**config.mk**
```make
export PLATFORM = asap7
export DESIGN_NAME = rx_frame_sync
export DESIGN_NICKNAME = d
export VERILOG_FILES = /design/src/rtl/rx_frame_sync.sv
export SDC_FILE = /design/constraint.sdc
export NUM_CORES = 1
export LEC_CHECK = 0
export ABC_AREA = 1
export BUFFER_PORTS_ARGS = -buffer_cell BUFx2_ASAP7_75t_R
export CORE_MARGIN = 1
export CORE_UTILIZATION = 46
export CORNER = BC
export CTS_BUF_LIST = BUFx4_ASAP7_75t_R BUFx8_ASAP7_75t_R
export CTS_CLUSTER_SIZE = 28
export DETAILED_ROUTE_END_ITERATION = 6
export PLACE_DENSITY_LB_ADDON = 0.25
export REMOVE_ABC_BUFFERS = 1
export SLEW_MARGIN = 20
export SYNTH_ARGS = -nofsm -noshare
export SYNTH_HDL_FRONTEND = slang
export SYNTH_SLANG_ARGS = --single-unit
```
**constraint.sdc**
```tcl
# times in ps, capacitances in fF
create_clock -name clk_16M384 -period 760 [get_ports clk_16M384]
set_clock_uncertainty 20 [all_clocks]
set_input_delay 38 -clock clk_16M384 [delete_from_list [all_inputs] [get_ports clk_16M384]]
set_output_delay 38 -clock clk_16M384 [all_outputs]
set_load 1 [all_outputs]
```
**src/rtl/rx_frame_sync.sv**
```systemverilog
// rx_frame_sync: hunts for the sync word in the demodulated bit stream and
// resolves BPSK polarity. It then deframes a length-prefixed payload into a
// byte stream and checks the trailing XOR checksum.
//
// state     | meaning
// ----------+---------------------------------------------------------------
// S_HUNT    | shifting raw bits, looking for SYNC_WORD or its inverse
// S_LEN     | collecting the 8-bit length byte
// S_PAYLOAD | collecting payload bytes, one output beat per byte
// S_CHK     | collecting the checksum byte, then pulse ok/err and re-hunt
module rx_frame_sync #(
  parameter logic [15:0] SYNC_WORD = 16'hEB90,
  parameter int          MAX_ERR   = 1
) (
  input  logic       clk_16M384,
  input  logic       rst_16M384,
  input  logic       bit_in,
  input  logic       bit_vld,
  output logic [7:0] data_tdata,
  output logic       data_tvalid,
  output logic       data_tlast,
  output logic       data_tuser,
  output logic       locked,
  output logic       inverted,
  output logic       frame_ok,
  output logic       frame_err
);

  typedef enum logic [1:0] {S_HUNT, S_LEN, S_PAYLOAD, S_CHK} state_t;

  localparam logic [4:0] L_MAX_ERR = 5'(MAX_ERR);

  state_t      r_state, w_state_nxt;
  logic [15:0] r_sr, w_sr_nxt;
  logic [4:0]  r_hunt_cnt, w_hunt_cnt_nxt;
  logic        r_pol, w_pol_nxt;
  logic [2:0]  r_bit_cnt, w_bit_cnt_nxt;
  logic [7:0]  r_shift, w_shift_nxt;
  logic [7:0]  r_len, w_len_nxt;
  logic [7:0]  r_byte_cnt, w_byte_cnt_nxt;
  logic [7:0]  r_chk, w_chk_nxt;
  logic [7:0]  r_tdata, w_tdata_nxt;
  logic        r_tvalid, w_tvalid_nxt;
  logic        r_tlast, w_tlast_nxt;
  logic        r_tuser, w_tuser_nxt;
  logic        r_locked, w_locked_nxt;
  logic        r_inverted, w_inverted_nxt;
  logic        r_ok, w_ok_nxt;
  logic        r_err, w_err_nxt;

  logic        w_bit;
  logic [7:0]  w_byte;
  logic [15:0] w_sr_shift;
  logic [4:0]  w_d0, w_d1;
  logic        w_hunt_full;

  function automatic logic [4:0] popcount16(input logic [15:0] v);
    logic [4:0] c;
    c = '0;
    for (int i = 0; i < 16; i++) c = c + {4'b0, v[i]};
    return c;
  endfunction

  // Datapath helpers shared by all states.
  always_comb begin
    w_bit       = bit_in ^ r_pol;
    w_byte      = {r_shift[6:0], w_bit};
    w_sr_shift  = {r_sr[14:0], bit_in};
    w_d0        = popcount16(w_sr_shift ^ SYNC_WORD);
    w_d1        = popcount16(w_sr_shift ^ ~SYNC_WORD);
    // The window only qualifies once it holds 16 bits seen since entering HUNT.
    w_hunt_full = (r_hunt_cnt >= 5'd15);
  end

  // Next-state and next-output logic; only bit_vld cycles advance anything.
  always_comb begin
    w_state_nxt    = r_state;
    w_sr_nxt       = r_sr;
    w_hunt_cnt_nxt = r_hunt_cnt;
    w_pol_nxt      = r_pol;
    w_bit_cnt_nxt  = r_bit_cnt;
    w_shift_nxt    = r_shift;
    w_len_nxt      = r_len;
    w_byte_cnt_nxt = r_byte_cnt;
    w_chk_nxt      = r_chk;
    w_tdata_nxt    = r_tdata;
    w_tvalid_nxt   = 1'b0;
    w_tlast_nxt    = 1'b0;
    w_tuser_nxt    = 1'b0;
    w_locked_nxt   = r_locked;
    w_inverted_nxt = r_inverted;
    w_ok_nxt       = 1'b0;
    w_err_nxt      = 1'b0;

    if (bit_vld) begin
      if (r_state == S_HUNT) begin
        w_sr_nxt = w_sr_shift;
        if (r_hunt_cnt != 5'd16) w_hunt_cnt_nxt = r_hunt_cnt + 5'd1;
        if (w_hunt_full) begin
          // A true-polarity match wins over an inverted one.
          if (w_d0 <= L_MAX_ERR) begin
            w_state_nxt    = S_LEN;
            w_pol_nxt      = 1'b0;
            w_inverted_nxt = 1'b0;
            w_locked_nxt   = 1'b1;
            w_bit_cnt_nxt  = 3'd0;
          end else if (w_d1 <= L_MAX_ERR) begin
            w_state_nxt    = S_LEN;
            w_pol_nxt      = 1'b1;
            w_inverted_nxt = 1'b1;
            w_locked_nxt   = 1'b1;
            w_bit_cnt_nxt  = 3'd0;
          end
        end
      end else begin
        w_shift_nxt   = w_byte;
        w_bit_cnt_nxt = r_bit_cnt + 3'd1;
        if (r_bit_cnt == 3'd7) begin
          case (r_state)
            S_LEN: begin
              w_len_nxt      = w_byte;
              w_chk_nxt      = w_byte;
              w_byte_cnt_nxt = 8'd0;
              w_state_nxt    = (w_byte == 8'd0) ? S_CHK : S_PAYLOAD;
            end
            S_PAYLOAD: begin
              w_chk_nxt      = r_chk ^ w_byte;
              w_byte_cnt_nxt = r_byte_cnt + 8'd1;
              w_tvalid_nxt   = 1'b1;
              w_tdata_nxt    = w_byte;
              w_tuser_nxt    = (r_byte_cnt == 8'd0);
              w_tlast_nxt    = (r_byte_cnt == r_len - 8'd1);
              if (r_byte_cnt == r_len - 8'd1) w_state_nxt = S_CHK;
            end
            S_CHK: begin
              w_ok_nxt       = (w_byte == r_chk);
              w_err_nxt      = (w_byte != r_chk);
              w_locked_nxt   = 1'b0;
              w_state_nxt    = S_HUNT;
              w_sr_nxt       = 16'd0;
              w_hunt_cnt_nxt = 5'd0;
            end
            default: w_state_nxt = S_HUNT;
          endcase
        end
      end
    end
  end

  // State and registered outputs.
  always_ff @(posedge clk_16M384) begin
    if (rst_16M384) begin
      r_state    <= S_HUNT;
      r_sr       <= '0;
      r_hunt_cnt <= '0;
      r_pol      <= 1'b0;
      r_bit_cnt  <= '0;
      r_shift    <= '0;
      r_len      <= '0;
      r_byte_cnt <= '0;
      r_chk      <= '0;
      r_tdata    <= '0;
      r_tvalid   <= 1'b0;
      r_tlast    <= 1'b0;
      r_tuser    <= 1'b0;
      r_locked   <= 1'b0;
      r_inverted <= 1'b0;
      r_ok       <= 1'b0;
      r_err      <= 1'b0;
    end else begin
      r_state    <= w_state_nxt;
      r_sr       <= w_sr_nxt;
      r_hunt_cnt <= w_hunt_cnt_nxt;
      r_pol      <= w_pol_nxt;
      r_bit_cnt  <= w_bit_cnt_nxt;
      r_shift    <= w_shift_nxt;
      r_len      <= w_len_nxt;
      r_byte_cnt <= w_byte_cnt_nxt;
      r_chk      <= w_chk_nxt;
      r_tdata    <= w_tdata_nxt;
      r_tvalid   <= w_tvalid_nxt;
      r_tlast    <= w_tlast_nxt;
      r_tuser    <= w_tuser_nxt;
      r_locked   <= w_locked_nxt;
      r_inverted <= w_inverted_nxt;
      r_ok       <= w_ok_nxt;
      r_err      <= w_err_nxt;
    end
  end

  assign data_tdata  = r_tdata;
  assign data_tvalid = r_tvalid;
  assign data_tlast  = r_tlast;
  assign data_tuser  = r_tuser;
  assign locked      = r_locked;
  assign inverted    = r_inverted;
  assign frame_ok    = r_ok;
  assign frame_err   = r_err;

endmodule

```
**asap7_excerpts/config.mk**
```make
# From asap7/config.mk (excerpt)
# A value set with ?= is a default, which the design's own settings replace.
export DONT_USE_CELLS          = *x1p*_ASAP7* *xp*_ASAP7*
export DONT_USE_CELLS          += SDF* ICG*
export PLACE_DENSITY ?= 0.60
export MIN_ROUTING_LAYER       ?= M2
export MIN_CLK_ROUTING_LAYER   ?= M4
export MAX_ROUTING_LAYER       ?= M7
```
**asap7_excerpts/tech.lef**
```lef
# From asap7/lef/asap7_tech_1x_201209.lef (excerpt)
LAYER M2
  TYPE ROUTING ;
  DIRECTION HORIZONTAL ;
  WIDTH 0.018 ;
  PITCH 0.045 0.036 ;
END M2
LAYER M3
  TYPE ROUTING ;
  DIRECTION VERTICAL ;
  PITCH 0.036 ;
  WIDTH 0.018 ;
END M3
LAYER M4
  TYPE ROUTING ;
  DIRECTION HORIZONTAL ;
  PITCH 0.048 ;
  WIDTH 0.024 ;
END M4
LAYER M5
  TYPE ROUTING ;
  DIRECTION VERTICAL ;
  PITCH 0.048 ;
  WIDTH 0.024 ;
END M5
LAYER M6
  TYPE ROUTING ;
  DIRECTION HORIZONTAL ;
  PITCH 0.064 ;
  WIDTH 0.032 ;
END M6
LAYER M7
  TYPE ROUTING ;
  DIRECTION VERTICAL ;
  PITCH 0.064 ;
  WIDTH 0.032 ;
  TYPE ROUTING ;
  DIRECTION VERTICAL ;
END M7
# From asap7/lef/asap7sc7p5t_28_R_1x_220121a.lef (excerpt)
SITE asap7sc7p5t
  CLASS CORE ;
  SIZE 0.054 BY 0.270 ;
END asap7sc7p5t
```
**asap7_excerpts/setRC.tcl**
```tcl
# From asap7/setRC.tcl (excerpt)
# kohm/um and fF/um, for estimates until the routed wires are extracted.
set_layer_rc -layer M2 -resistance 4.62311E-02 -capacitance 1.84542E-01
set_layer_rc -layer M3 -resistance 3.63251E-02 -capacitance 1.53955E-01
set_layer_rc -layer M4 -resistance 2.03083E-02 -capacitance 1.89434E-01
set_layer_rc -layer M5 -resistance 1.93005E-02 -capacitance 1.71593E-01
set_layer_rc -layer M6 -resistance 1.18619E-02 -capacitance 1.76146E-01
set_layer_rc -layer M7 -resistance 1.25311E-02 -capacitance 1.47030E-01
set_wire_rc -signal -resistance 3.23151E-02 -capacitance 1.73323E-01
set_wire_rc -clock -resistance 5.13971E-02 -capacitance 1.44549E-01
```
**asap7_excerpts/cells.lib**
```liberty
/* An excerpt, not the whole library; the values are those that the flow read. Cells: for some kinds
   of gate, the type with the most instances after synthesis of run 1. Some cells of the worst setup
   path after layout of run 1 are included. Some of that path's arcs have their delay table, with
   only the index points near the path's slews and loads. Units and nominal conditions, the same in
   each file, are given once. Other cells, attributes and tables are omitted. */
/* asap7/lib/NLDM/asap7sc7p5t_AO_RVT_FF_nldm_211120.lib.gz */
library (asap7sc7p5t_AO_RVT_FF_nldm_211120) {
  delay_model : table_lookup;
  capacitive_load_unit (1,ff);
  leakage_power_unit : "1pW";
  time_unit : "1ps";
  voltage_unit : "1V";
  input_threshold_pct_fall : 50;
  input_threshold_pct_rise : 50;
  nom_temperature : 0;
  nom_voltage : 0.77;
  output_threshold_pct_fall : 50;
  output_threshold_pct_rise : 50;
  slew_lower_threshold_pct_fall : 10;
  slew_lower_threshold_pct_rise : 10;
  slew_upper_threshold_pct_fall : 90;
  slew_upper_threshold_pct_rise : 90;
  operating_conditions (PVT_0P77V_0C) {
    process : 1;
    temperature : 0;
    voltage : 0.77;
  }
  lu_table_template (delay_template_7x7_x1) {
    variable_1 : input_net_transition;
    variable_2 : total_output_net_capacitance;
  }
  cell (AOI21x1_ASAP7_75t_R) {
    area : 0.11664;
    pin (Y) {
      direction : output;
      function : "(!A1 * !B) + (!A2 * !B)";
      timing () {
        related_pin : "A1";
        timing_sense : negative_unate;
        timing_type : combinational;
        cell_rise (delay_template_7x7_x1) {
          index_1 ("20, 40, 80");
          index_2 ("0.72, 1.44");
          values ( \
            "9.52115, 11.8893", \
            "11.7436, 14.5985", \
            "14.9031, 18.5292" \
          );
        }
      }
    }
    pin (A1) {
      direction : input;
      capacitance : 1.23979;
    }
    pin (A2) {
      direction : input;
      capacitance : 1.08977;
    }
    pin (B) {
      direction : input;
      capacitance : 1.24162;
    }
  }
}
/* asap7/lib/NLDM/asap7sc7p5t_INVBUF_RVT_FF_nldm_220122.lib.gz */
library (asap7sc7p5t_INVBUF_RVT_FF_nldm_211120) {
  lu_table_template (delay_template_7x7_x1) {
    variable_1 : input_net_transition;
    variable_2 : total_output_net_capacitance;
  }
  cell (INVx1_ASAP7_75t_R) {
    area : 0.04374;
    leakage_power () {
      value : 32.6162;
    }
    pin (Y) {
      direction : output;
      function : "!A";
      timing () {
        related_pin : "A";
        timing_sense : negative_unate;
        timing_type : combinational;
        cell_rise (delay_template_7x7_x1) {
          index_1 ("5, 10, 20, 40, 80");
          index_2 ("0.72, 1.44, 2.88, 5.76, 11.52");
          values ( \
            "5.14806, 7.10554, 10.9386, 18.4988, 33.611", \
            "6.61307, 8.77241, 12.5882, 20.1878, 35.2695", \
            "8.68634, 11.5546, 16.0743, 23.6779, 38.7117", \
            "11.5826, 15.3862, 21.4407, 30.6086, 45.8807", \
            "15.5679, 20.7902, 28.861, 41.2033, 59.6935" \
          );
        }
      }
    }
    pin (A) {
      direction : input;
      capacitance : 0.683716;
    }
  }
}
/* asap7/lib/NLDM/asap7sc7p5t_OA_RVT_FF_nldm_211120.lib.gz */
library (asap7sc7p5t_OA_RVT_FF_nldm_211120) {
  cell (OA21x2_ASAP7_75t_R) {
    area : 0.10206;
    leakage_power () {
      value : 118.393;
    }
    pin (Y) {
      direction : output;
      function : "(A1 * B) + (A2 * B)";
    }
    pin (A1) {
      direction : input;
      capacitance : 0.618357;
    }
    pin (A2) {
      direction : input;
      capacitance : 0.64849;
    }
    pin (B) {
      direction : input;
      capacitance : 0.636321;
    }
  }
}
/* asap7/lib/NLDM/asap7sc7p5t_SIMPLE_RVT_FF_nldm_211120.lib.gz */
library (asap7sc7p5t_SIMPLE_RVT_FF_nldm_250407) {
  lu_table_template (delay_template_7x7) {
    variable_1 : input_net_transition;
    variable_2 : total_output_net_capacitance;
  }
  cell (FAx1_ASAP7_75t_R) {
    area : 0.20412;
    pin (CON) {
      direction : output;
      function : "(!A * !B) + (!A * !CI) + (!B * !CI)";
    }
    pin (SN) {
      direction : output;
      function : "(A * B * !CI) + (A * !B * CI) + (!A * B * CI) + (!A * !B * !CI)";
      timing () {
        related_pin : "B";
        timing_sense : non_unate;
        timing_type : combinational;
        cell_fall (delay_template_7x7) {
          index_1 ("20, 40");
          index_2 ("0.72, 1.44");
          values ( \
            "30.2927, 39.5261", \
            "35.8554, 45.5019" \
          );
        }
      }
    }
    pin (A) {
      direction : input;
      capacitance : 2.04328;
    }
    pin (B) {
      direction : input;
      capacitance : 2.24198;
    }
    pin (CI) {
      direction : input;
      capacitance : 1.65129;
    }
  }
  cell (NAND2x1_ASAP7_75t_R) {
    area : 0.08748;
    pin (Y) {
      direction : output;
      function : "(!A) + (!B)";
      timing () {
        related_pin : "B";
        timing_sense : negative_unate;
        timing_type : combinational;
        cell_rise (delay_template_7x7) {
          index_1 ("20, 40");
          index_2 ("0.72, 1.44, 2.88, 5.76");
          values ( \
            "10.0462, 12.84, 17.2648, 25.0184", \
            "13.3297, 16.99, 22.7989, 31.8865" \
          );
        }
      }
    }
    pin (A) {
      direction : input;
      capacitance : 1.07898;
    }
    pin (B) {
      direction : input;
      capacitance : 1.08055;
    }
  }
  cell (NOR2x1_ASAP7_75t_R) {
    area : 0.08748;
    pin (Y) {
      direction : output;
      function : "(!A * !B)";
      timing () {
        related_pin : "B";
        timing_sense : negative_unate;
        timing_type : combinational;
        cell_fall (delay_template_7x7) {
          index_1 ("5, 10, 20");
          index_2 ("1.44, 2.88");
          values ( \
            "7.58798, 11.061", \
            "9.07232, 12.5792", \
            "11.4265, 15.6103" \
          );
        }
      }
    }
    pin (A) {
      direction : input;
      capacitance : 1.08944;
    }
    pin (B) {
      direction : input;
      capacitance : 1.10419;
    }
  }
}
/* asap7/lib/NLDM/asap7sc7p5t_SEQ_RVT_FF_nldm_220123.lib */
library (asap7sc7p5t_SEQ_RVT_FF_nldm_220123) {
  lu_table_template (delay_template_7x7) {
    variable_1 : input_net_transition;
    variable_2 : total_output_net_capacitance;
  }
  cell (DFFHQNx1_ASAP7_75t_R) {
    area : 0.2916;
    leakage_power () {
      value : 150.698;
    }
    pin (QN) {
      direction : output;
      function : "IQN";
      timing () {
        related_pin : "CLK";
        timing_sense : non_unate;
        timing_type : rising_edge;
        cell_fall (delay_template_7x7) {
          index_1 ("5, 10, 20");
          index_2 ("0.72, 1.44");
          values ( \
            "32.221, 35.789", \
            "33.746, 37.3171", \
            "36.461, 40.0331" \
          );
        }
      }
    }
    pin (CLK) {
      direction : input;
      capacitance : 0.52201;
    }
    pin (D) {
      direction : input;
      capacitance : 0.62135;
    }
    ff (IQN,IQNN) {
      clocked_on : "CLK";
      next_state : "!D";
    }
  }
}
```
### Cells and area after synthesis of run 1, for the excerpt's cell types

Instances and area:

| cell | number | area (um2) |
|---|---|---|
| INVx1 | 79 | 3.455 |
| DFFHQNx1 | 71 | 20.704 |
| OA21x2 | 44 | 4.491 |
| NOR2x1 | 43 | 3.762 |
| NAND2x1 | 42 | 3.674 |
| AOI21x1 | 17 | 1.983 |
| FAx1 | 10 | 2.041 |
| other types (35) | 182 | 20.864 |
| all cells | 488 | 60.974 |

### Cell delays on the worst setup path of the routed design of run 1

Loads are pin plus wire capacitance. Wire resistance can move a delay away from a plain table lookup.

| launch | value |
|---|---|
| path kind | register to register |
| launch clock arrival | 47.4 ps |

Arc by arc:

| cell | pins | transitions | wire delay to the input (ps) | input transition (ps) | fanout | load (fF) | arc delay (ps) |
|---|---|---|---|---|---|---|---|
| DFFHQNx1 | CLK->QN | rise->fall | 0.0 | 17.8 | 1 | 0.80 | 36.3 |
| INVx1 | A->Y | fall->rise | 0.1 | 13.2 | 4 | 5.76 | 20.8 |
| FAx1 | A->SN | rise->fall | 1.0 | 38.1 | 3 | 2.81 | 60.6 |
| INVx1 | A->Y | fall->rise | 0.3 | 59.2 | 1 | 1.83 | 19.8 |
| FAx1 | CI->SN | rise->fall | 0.2 | 24.7 | 1 | 0.86 | 33.5 |
| INVx1 | A->Y | fall->rise | 0.1 | 28.2 | 1 | 2.37 | 16.3 |
| FAx1 | B->SN | rise->fall | 0.2 | 21.1 | 1 | 1.35 | 38.6 |
| AOI21x1 | A1->Y | fall->rise | 0.1 | 33.8 | 1 | 1.18 | 12.8 |
| NOR2x1 | B->Y | rise->fall | 0.1 | 16.4 | 2 | 2.81 | 14.1 |
| AOI21x1 | B->Y | fall->rise | 0.3 | 20.3 | 2 | 2.10 | 15.7 |
| AOI21x1 | A2->Y | rise->fall | 0.2 | 19.9 | 5 | 4.82 | 17.1 |
| NAND2x1 | B->Y | fall->rise | 0.6 | 27.7 | 2 | 2.75 | 18.9 |
| NAND3x1 | A->Y | rise->fall | 0.2 | 23.3 | 1 | 1.08 | 9.2 |
| NAND2x1 | A->Y | fall->rise | 0.0 | 16.1 | 1 | 0.70 | 11.1 |

| end of the path | value |
|---|---|
| arrival time | 375.4 ps |
| required time | 779.1 ps |
| slack | 403.7 ps |

==> results.md, run 1 <==
- Status: finished, final reports clean
- Final hold slack: 4.17 ps
- Final slew viol count: 0
- Cell taking the most area after synthesis: DFFHQNx1
- Nets@finish: 516
- Setup repair after global routing missed its margin: false
- Register bit total from synthesis: 71
- Normalized max-slew margin: 72.7%
- CTS Buf Count: 9
- Tcrit/Tclk final: 46.9%
- Startpoint Class: flop
- Residual DRC: 0
- Die W: 13.5 um
- Mapped cell area: 61.0 um2
- Setup CP Type: flop to flop
- IO buf count: 18
- Hold crit path type: input port to flop
- Clock sink count: 71
- Post-DP HPWL: 790 um
- PostCTS Resize Cnt: 0
- Via density: 6.70
- P per Cell Area: 3820 nW/um2
- WL/cell: 1.79 um
- Wirelength, routed: 1.06 mm
- Antenna-violating nets left: 0
- Worst r2r path cells: 13
- GRT Total Usage: 7.61%
- DIE HEIGHT: 13.5 um
- Vias after detailed routing: 3951
- Least-Margin Pin Slew: 87.3 ps
- CTS tree: done
- Max_cap viols: 0
- Final hold vios: 0
- Non-Filler Instances: 590
- # setup viols final: 0
- Total grt overflow: 0
- Area share of the largest cell type after synthesis: 34.0%
- Ys async rst share: 0%
- Ys flop type: DFFHQNx1
- WP data arrival: 375 ps
- Seq/Total Area, Yosys: 34.0%
- Layout cell share with drive strength beyond 1: 29.1%
- Setup crit end kind: flop
- Routability congestion estimate: 0.513
- Min Tclk post-route: 356 ps
- CP Data Required Time: 779 ps
- Initial Utilization: 47.0%
- Static Leak: 42.1 nW
- Clk slew on worst S/H paths: 18 ps
- Synth cell types: 42
- Largest net degree at the start of global routing: 43
- DR pass1 iterations: 3
- Iter 0 DRT Violations: 76
- Diode count: 0
- CTS Buffer Depth: 2
- Ranking of synthesized cells by area: DFFHQNx1 34%, OA21x2 7.4%, NOR2x1 6.2%, NAND2x1 6.0%, INVx1 5.7%
- Post-route setup TNS: 0 ps
- Avg Cell Area, Syn: 0.125 um2
- Post-Syn Instances: 488
- FP Rows: 42
- Number of global-route vias before repair: 3834
- Hold path depth: 4
- Core ar.: 130 um2
- Ys Warns: 1
- Crit-path max FO: 5
- # IOs: 19
- VDD IR max: 1.18 mV
- H-tree depth: 3
- Max frequency: 2.81 GHz
- CTS Root Cell: BUFx4
- Placed insts: 574
- Worst-Skew Late Latency: 47 ps
- Die Area: 183 um2
- First-pass GRT wire length: 1.75 mm
- Area Growth Syn to Fin: 6.36%
cells in the final DEF (no fill, tap or decap), drive strengths merged, types with 2 or more instances in the layout:
cell type   n
INV        89
DFFHQN     71
NOR2       45
OA21       44
NAND2      43
BUF        30
AND2       27
AO21       22
AOI21      17
AO22       15
OAI21      14
AND3       12
OA211      12
NAND3      12
FA         10
XNOR2       7
XOR2        7
AND4        6
OR4         5
AO32        4
AOI211      4
MAJ         2
NOR3        2
per-layer routing:
| metal | routed length (um) | GRT usage [%] |
|---|---|---|
| M3 | 555 | 16.2 |
| M7 | 0 | 0 |
| M4 | 58 | 2.32 |
| M5 | 26 | 2.33 |
| M2 | 416 | 16.1 |
| M6 | 0 | 0 |
logic make-up after synthesis:
kind of cell,after synthesis,share of synthesized area (%)
buffers and inverters,101,8.87
adders and majority gates,12,3.78
and+or+nand+nor,155,25.1
DFF,71,34.0
AOI/OAI and AO/OA,135,24.6
xor gates and xnor gates,14,3.68
where the power goes:
part | total (W) | internal [W] | switching [W]
sequential | 0.000142 | 0.000141 | 0.000000619
clock | 0.0000916 | 0.0000380 | 0.0000536
combinational | 0.0000144 | 0.00000548 | 0.00000888
total | 0.000248 | 0.000184 | 0.0000631
final timing paths:
| path | start | end | slack (ps) |
|---|---|---|---|
| max reg2reg | r_sr[5] | r_state[0] | 404 |
| min | bit_vld | r_hunt_cnt[1] | 4 |
| max | r_sr[5] | r_state[0] | 404 |
| min reg2reg | r_bit_cnt[1] | r_bit_cnt[1] | 18 |
cell type report:
class                      count  area (um2)
clock inverter                 5       0.408
fill                         720        65.0
sequential                    71        20.7
clock buffer                  10        1.09
tap                           84        2.45
multi-input combinational    316        34.9
timing repair buffer          20        1.47
inverter                      84        3.86
sequential cells by signal, summed over array words and instances, names as in the netlist:
register and cells:
r_sr 15, data_tdata 8, r_byte_cnt 8, r_chk 8
r_len 8, r_shift 7, r_hunt_cnt 5, r_bit_cnt 3
r_state 2, data_tlast 1, data_tuser 1, data_tvalid 1
frame_err 1, frame_ok 1, inverted 1, locked 1
critical path, stage by stage (launching register included):
cell	delay, ps
DFFHQNx1	36
INVx1	21
FAx1	61
INVx1	20
FAx1	34
INVx1	16
FAx1	39
AOI21x1	13
NOR2x1	14
AOI21x1	16
AOI21x1	17
NAND2x1	19
NAND3x1	9
NAND2x1	11
synthesized netlist by cell type (2+ instances only):
cell type,n
NAND2x1,42
AOI21x1,17
BUFx2,12
OA21x2,44
AND2x4,3
DFFHQNx1,71
AO21x1,21
AO22x1,15
INVx1,79
NOR2x2,2
AND4x1,5
INVx4,2
AO32x1,4
MAJx2,2
XNOR2x2,7
OAI21x1,14
NOR2x1,43
NOR3x1,2
NAND3x1,11
OR4x1,5
FAx1,10
OA211x2,12
AOI211x1,4
XOR2x2,7
BUFx3,3
AND2x2,24
AND3x1,12
repair_timing:
item                                   CTS  global route
hold buffers                             1             0
setup buffers                            0             0
endpoints found under the hold margin    6             0
setup endpoints to repair                0             0
per-stage QoR:
stage / setup slack, ps / util (%) / total power [W] / instance area (um2)
2_1_floorplan: 423 / - / 0.000158 / 59.4
5_1_grt: 387 / 50.0 / 0.000254 / 64.9
4_1_cts: 407 / 50.0 / 0.000249 / 64.9
3_5_place_dp: 406 / 48.7 / 0.000161 / 63.3
3_3_place_gp: 409 / 48.7 / 0.000161 / 63.3
6_report: 404 / 50.0 / 0.000248 / 64.9
Note: power is estimated with default switching activity, not from simulation.
==> run 2: changes to the inputs <==
- clock period: 760 -> 340 ps (I/O delays scaled with it)
==> run 2 against run 1 <==
  * Sequential share of layout area is 1.0 points lower
  * Power is 130% higher
  * Via count increased by 0.38%
  * Fmax increased by 6.8%
  * Critical path depth fell by 1
  * Largest cell class unchanged
==> results.md, run 2 (synthesis results as in run 1) <==
- Power share of the sequential group: 55.9%
- Startpoint Class: flop
- Pwr Total: 0.000565 W
- Top reg by flops: r_sr
- Iter 0 DRT Violations: 62
- Number of global-route vias before repair: 3876
- Hold crit path type: input port to flop
- VDD IR max: 2.83 mV
- # setup viols final: 0
- IO buf count: 18
- Total grt overflow: 0
- CP Buf/Inv Count: 2
- Tcrit/Tclk final: 98.1%
- CTS Buf Count: 9
- FF-to-FF setup slack: 6 ps
- Sw frac: 27.8%
- Residual DRC: 0
- Vias after detailed routing: 3966
- P per Cell Area: 8420 nW/um2
- Largest net degree at the start of global routing: 39
- Worst-Skew Late Latency: 48 ps
- Pre-CTS setup slack: 0.376 ps
- DIE HEIGHT: 13.5 um
- HP Start: bit_vld
- Commonest non-fill, non-tap cell in the layout: INVx1
- Status: finished, final reports clean
- Non-Filler Instances: 614
- CTS Root Cell: BUFx4
- Most frequent cells in the layout: 79 x INVx1, 69 x DFFHQNx1, 44 x OA21x2, 43 x NOR2x1, 42 x NAND2x1
- Core ar.: 130 um2
- DR pass1 iterations: 3
- H-tree depth: 3
- Nets@finish: 539
- Static Leak: 44.4 nW
- Placed insts: 582
- First-pass GRT wire length: 1.80 mm
- WL/cell: 1.77 um
- # IOs: 19
- Normalized max-slew margin: 75.8%
- Max_cap viols: 0
- GRT Total Usage: 7.79%
- Worst r2r src: r_sr[14]
- CTS Buffer Depth: 2
- Comb pwr share: 6.2%
- CP max stage cell: DFFHQNx1
- Post-DP HPWL: 806 um
- Clk slew on worst S/H paths: 20 ps
- Setup crit start: r_sr[14]
- Die Area: 183 um2
- CP Data Required Time: 358 ps
- Wirelength, routed: 1.09 mm
- Initial Utilization: 47.0%
- Max reg flops: 15
- Setup crit end kind: flop
- Min Tclk post-route: 334 ps
- Least-Margin Pin Slew: 77.4 ps
- Setup CP Type: flop to flop
- Max frequency: 3.00 GHz
- Crit path max-delay family: adder cells
- Antenna-violating nets left: 0
- Clock sink count: 71
- FP Rows: 42
- Switching pwr: 0.000157 W
- Die W: 13.5 um
- Via density: 6.46
- Area Growth Syn to Fin: 10.0%
- Worst-path cell chain: FAx1 > BUFx3 > FAx1 > FAx1 > AND3x1 > NAND3x1 > NOR2x1 > AOI21x1 > AOI21x1 > NAND2x1 > BUFx3 > AOI21x1
- WP data arrival: 351 ps
- P_int: 0.000408 W
- Diode count: 0
- Layout cell share with drive strength beyond 1: 32.6%
- Final hold vios: 0
- Filler instances: 707
- Crit-path max FO: 5
- CP peak stage delay: 50 ps
- Final worst slack: 6.44 ps
- Routability congestion estimate: 0.521
- CTS tree: done
- Final slew viol count: 0
- Clock share of power: 37.9%
## run 2: final cells by class
cell class | instances | area [um2] | area share [%]
timing repair buffer | 43 | 3.38 | 5.04
clock inverter | 7 | 0.889 | 1.33
multi-input combinational | 316 | 34.9 | 52.0
inverter | 84 | 3.86 | 5.76
tap | 84 | 2.45 | 3.65
clock buffer | 9 | 0.919 | 1.37
sequential | 71 | 20.7 | 30.9
## run 2: layer usage
metal | vias to the layer above | global-route usage (%) | wire length (um)
M7 | - | 0 | 0
M6 | 0 | 0 | 0
M5 | 0 | 2.49 | 25
M4 | 25 | 2.12 | 48
M3 | 105 | 17.0 | 592
M2 | 2181 | 16.0 | 419
M1 | 1655 | - | -
## run 2: worst paths after layout
check	to	cells past startpoint
worst max-delay path	r_state[1]	12
worst min-delay path	inverted	6
worst min register to register	r_bit_cnt[1]	1
worst max register to register	r_state[1]	12
## run 2: worst min-delay path, stage by stage
cell and delay (ps):
BUFx2 10, BUFx2 16, AND2x2 17, NAND2x1 7, NAND2x1 8, AOI21x1 7
## run 2: power groups by stage
stage	registers, W	logic, W	clock network [W]
3_5_place_dp	0.000328	0.0000326	0
5_1_grt	0.000315	0.0000366	0.000227
4_1_cts	0.000316	0.0000347	0.000218
2_1_floorplan	0.000328	0.0000258	0
6_report	0.000316	0.0000349	0.000214
3_3_place_gp	0.000328	0.0000324	0
## run 2: what timing repair did
action	4_1_cts	5_1_grt
hold buffers	8	0
endpoints found under the setup margin	0	4
endpoints found under the hold margin	22	0
setup buffers	0	8
gates resized for setup	0	2
## run 2: through the flow
stage                     instance area, um2  TNS [ps]  hold WS [ps]  util, %
final                                   67.1         0          1.11     51.7
after global routing                    67.1     -9.24          1.30     51.7
after CTS                               66.4         0         0.584     51.1
after detailed placement                64.0         0          17.9     49.3
after global placement                  64.0         0          16.3     49.3
after floorplan                         59.4         0         -8.27        -
==> run 3: changes to the inputs <==
==> constraint.sdc (replaced) <==
# times in ps, capacitances in fF
create_clock -name clk_16M384 -period 340 [get_ports clk_16M384]
set_clock_uncertainty 20 [all_clocks]
set_input_delay 51 -clock clk_16M384 [delete_from_list [all_inputs] [get_ports clk_16M384]]
set_output_delay 51 -clock clk_16M384 [all_outputs]
set_load 1 [all_outputs]
==> run 3 against run 2 <==
  * Global-route usage rose by 0.25 points
  * Critical path depth is the same
  * Count of clock-buffer cells in the layout up 3
  * Largest cell class unchanged
==> results.md, run 3 (synthesis results as in run 1) <==
- Status: finished, final reports clean
- Switching pwr: 0.000142 W
- Tcrit/Tclk final: 96.7%
- Final slew viol count: 0
- DIE HEIGHT: 13.5 um
- Initial Utilization: 47.0%
- M2 Usage GRT: 16.5%
- Commonest non-fill, non-tap cell in the layout: INVx1
- H-tree depth: 3
- Wl on M2: 413 um
- Iter 0 DRT Violations: 65
- Hold crit path type: input port to flop
- Most frequent cells in the layout: 78 x INVx1, 69 x DFFHQNx1, 44 x OA21x2, 43 x NOR2x1, 42 x NAND2x1
- Routability congestion estimate: 0.519
- M4 usage: 2.01%
- Max_cap viols: 0
- Via density: 6.75
- Clock share of power: 39.1%
- IO buf count: 18
- Max frequency: 3.04 GHz
- Vias after detailed routing: 4079
- Antenna-violating nets left: 0
- CP Data Required Time: 355 ps
- Least-Margin Pin Slew: 79.9 ps
- Final hold vios: 0
- Layout cell share with drive strength beyond 1: 31.5%
- Clk slew on worst S/H paths: 18 ps
- Cts hold-fix bufs: 0
- Setup CP Type: flop to flop
- Startpoint Class: flop
- Crit-path max FO: 5
- Gr busiest metal: M3
- Routed wl M3: 573 um
- DR pass1 iterations: 4
- FP Rows: 42
- CTS Buffer Depth: 2
- First-pass GRT wire length: 1.85 mm
- Core ar.: 130 um2
- # setup viols final: 0
- Residual DRC: 0
- Max reg flops: 15
- Normalized max-slew margin: 75.0%
- Die Area: 183 um2
- P per Cell Area: 8670 nW/um2
- Setup repair after global routing missed its margin: true
- CTS tree: done
- GRT Total Usage: 8.04%
- Power share of the sequential group: 55.0%
- WL/cell: 1.80 um
- VDD IR max: 2.82 mV
- P_int: 0.000432 W
- Static Leak: 43.9 nW
- M4 Wirelength: 69 um
- Clock sink count: 71
- WP data arrival: 344 ps
- Largest net degree at the start of global routing: 34
- Dpl cell area: 64.2 um2
- CTS Buf Count: 9
- Area Growth Syn to Fin: 8.68%
- Post-route cell area: 66.3 um2
- Worst-Skew Late Latency: 48 ps
- Diode count: 0
- Die W: 13.5 um
- Setup crit end kind: flop
- Wirelength, routed: 1.09 mm
- Comb pwr share: 5.9%
- Top reg by flops: r_sr
- # IOs: 19
- Total grt overflow: 0
- Number of global-route vias before repair: 4013
- Grt M3 use: 17.4%
- Nets@finish: 529
- CTS Root Cell: BUFx4
- Filler instances: 651
- Min Tclk post-route: 329 ps
- Sw frac: 24.8%
- Post-DP HPWL: 806 um
- Final hold slack: 10.9 ps
## run 3: changes by cell type in the layout (fill, tap and decap cells not counted)
| cell | previous run | this run |
|---|---|---|
| BUFx2 | 26 | 18 |
| BUFx3 | 17 | 15 |
| BUFx8 | 0 | 2 |
| INVx5 | 4 | 2 |
| BUFx4 | 9 | 10 |
| CKINVDCx5p33 | 1 | 0 |
| INVx1 | 79 | 78 |
| INVx3 | 1 | 2 |
| INVx4 | 3 | 4 |
| INVx6 | 1 | 0 |
## run 3: routing by layer
| metal | vias up | share of wire (%) |
|---|---|---|
| M1 | 1634 | - |
| M7 | - | 0 |
| M4 | 28 | 6.3 |
| M2 | 2255 | 38 |
| M3 | 162 | 53 |
| M5 | 0 | 3.0 |
| M6 | 0 | 0 |
## run 3: path summary, 6_finish.rpt
| path | start | end | slack (ps) | cells past startpoint |
|---|---|---|---|---|
| worst min register to register | r_bit_cnt[1] | r_bit_cnt[1] | 18 | 1 |
| worst max register to register | r_sr[12] | r_bit_cnt[2] | 11 | 12 |
| worst min-delay path | rst_16M384 | r_byte_cnt[3] | 11 | 2 |
| worst max-delay path | r_sr[12] | r_bit_cnt[2] | 11 | 12 |
## run 3: per-stage QoR
| stage | total power [W] | TNS, ps | cells | util (%) | worst slack, ps |
|---|---|---|---|---|---|
| after floorplan | 0.000354 | 0 | 471 | - | 3.29 |
| after global placement | 0.000362 | 0 | 584 | 49.4 | 6.44 |
| after detailed placement | 0.000362 | 0 | 584 | 49.4 | 0.529 |
| after CTS | 0.000579 | 0 | 600 | 50.7 | 5.46 |
| after global routing | 0.000590 | -17.2 | 604 | 51.0 | -6.19 |
| final | 0.000575 | 0 | 604 | 51.0 | 11.3 |
## run 3: cell type report
class | instances | area (um2) | area share, %
timing repair buffer | 33 | 2.62 | 3.96
multi-input combinational | 316 | 34.9 | 52.6
inverter | 84 | 3.88 | 5.85
sequential | 71 | 20.7 | 31.3
clock buffer | 12 | 1.37 | 2.07
tap | 84 | 2.45 | 3.70
clock inverter | 4 | 0.350 | 0.528
## run 3: what timing repair did
item	4_1_cts	5_1_grt
endpoints found under the setup margin	0	7
setup buffers	0	4
resized for setup	0	3
## run 3: worst max-delay path: stages, from the launching register on
cell and delay [ps]:
DFFHQNx2 53, FAx1 44, BUFx3 22, FAx1 41, FAx1 24, AND3x1 24
NAND3x1 8, NOR2x1 13, AOI21x1 11, AOI21x1 19, BUFx3 17, NAND2x1 6
AOI211x1 11
## run 3: power groups by stage
| stage | Clock, W | Sequential [W] | Combinational [W] |
|---|---|---|---|
| 6_report | 0.000225 | 0.000316 | 0.0000338 |
| 5_1_grt | 0.000238 | 0.000316 | 0.0000355 |
| 4_1_cts | 0.000229 | 0.000316 | 0.0000340 |
| 3_5_place_dp | 0 | 0.000328 | 0.0000339 |
| 3_3_place_gp | 0 | 0.000328 | 0.0000335 |
| 2_1_floorplan | 0 | 0.000328 | 0.0000258 |
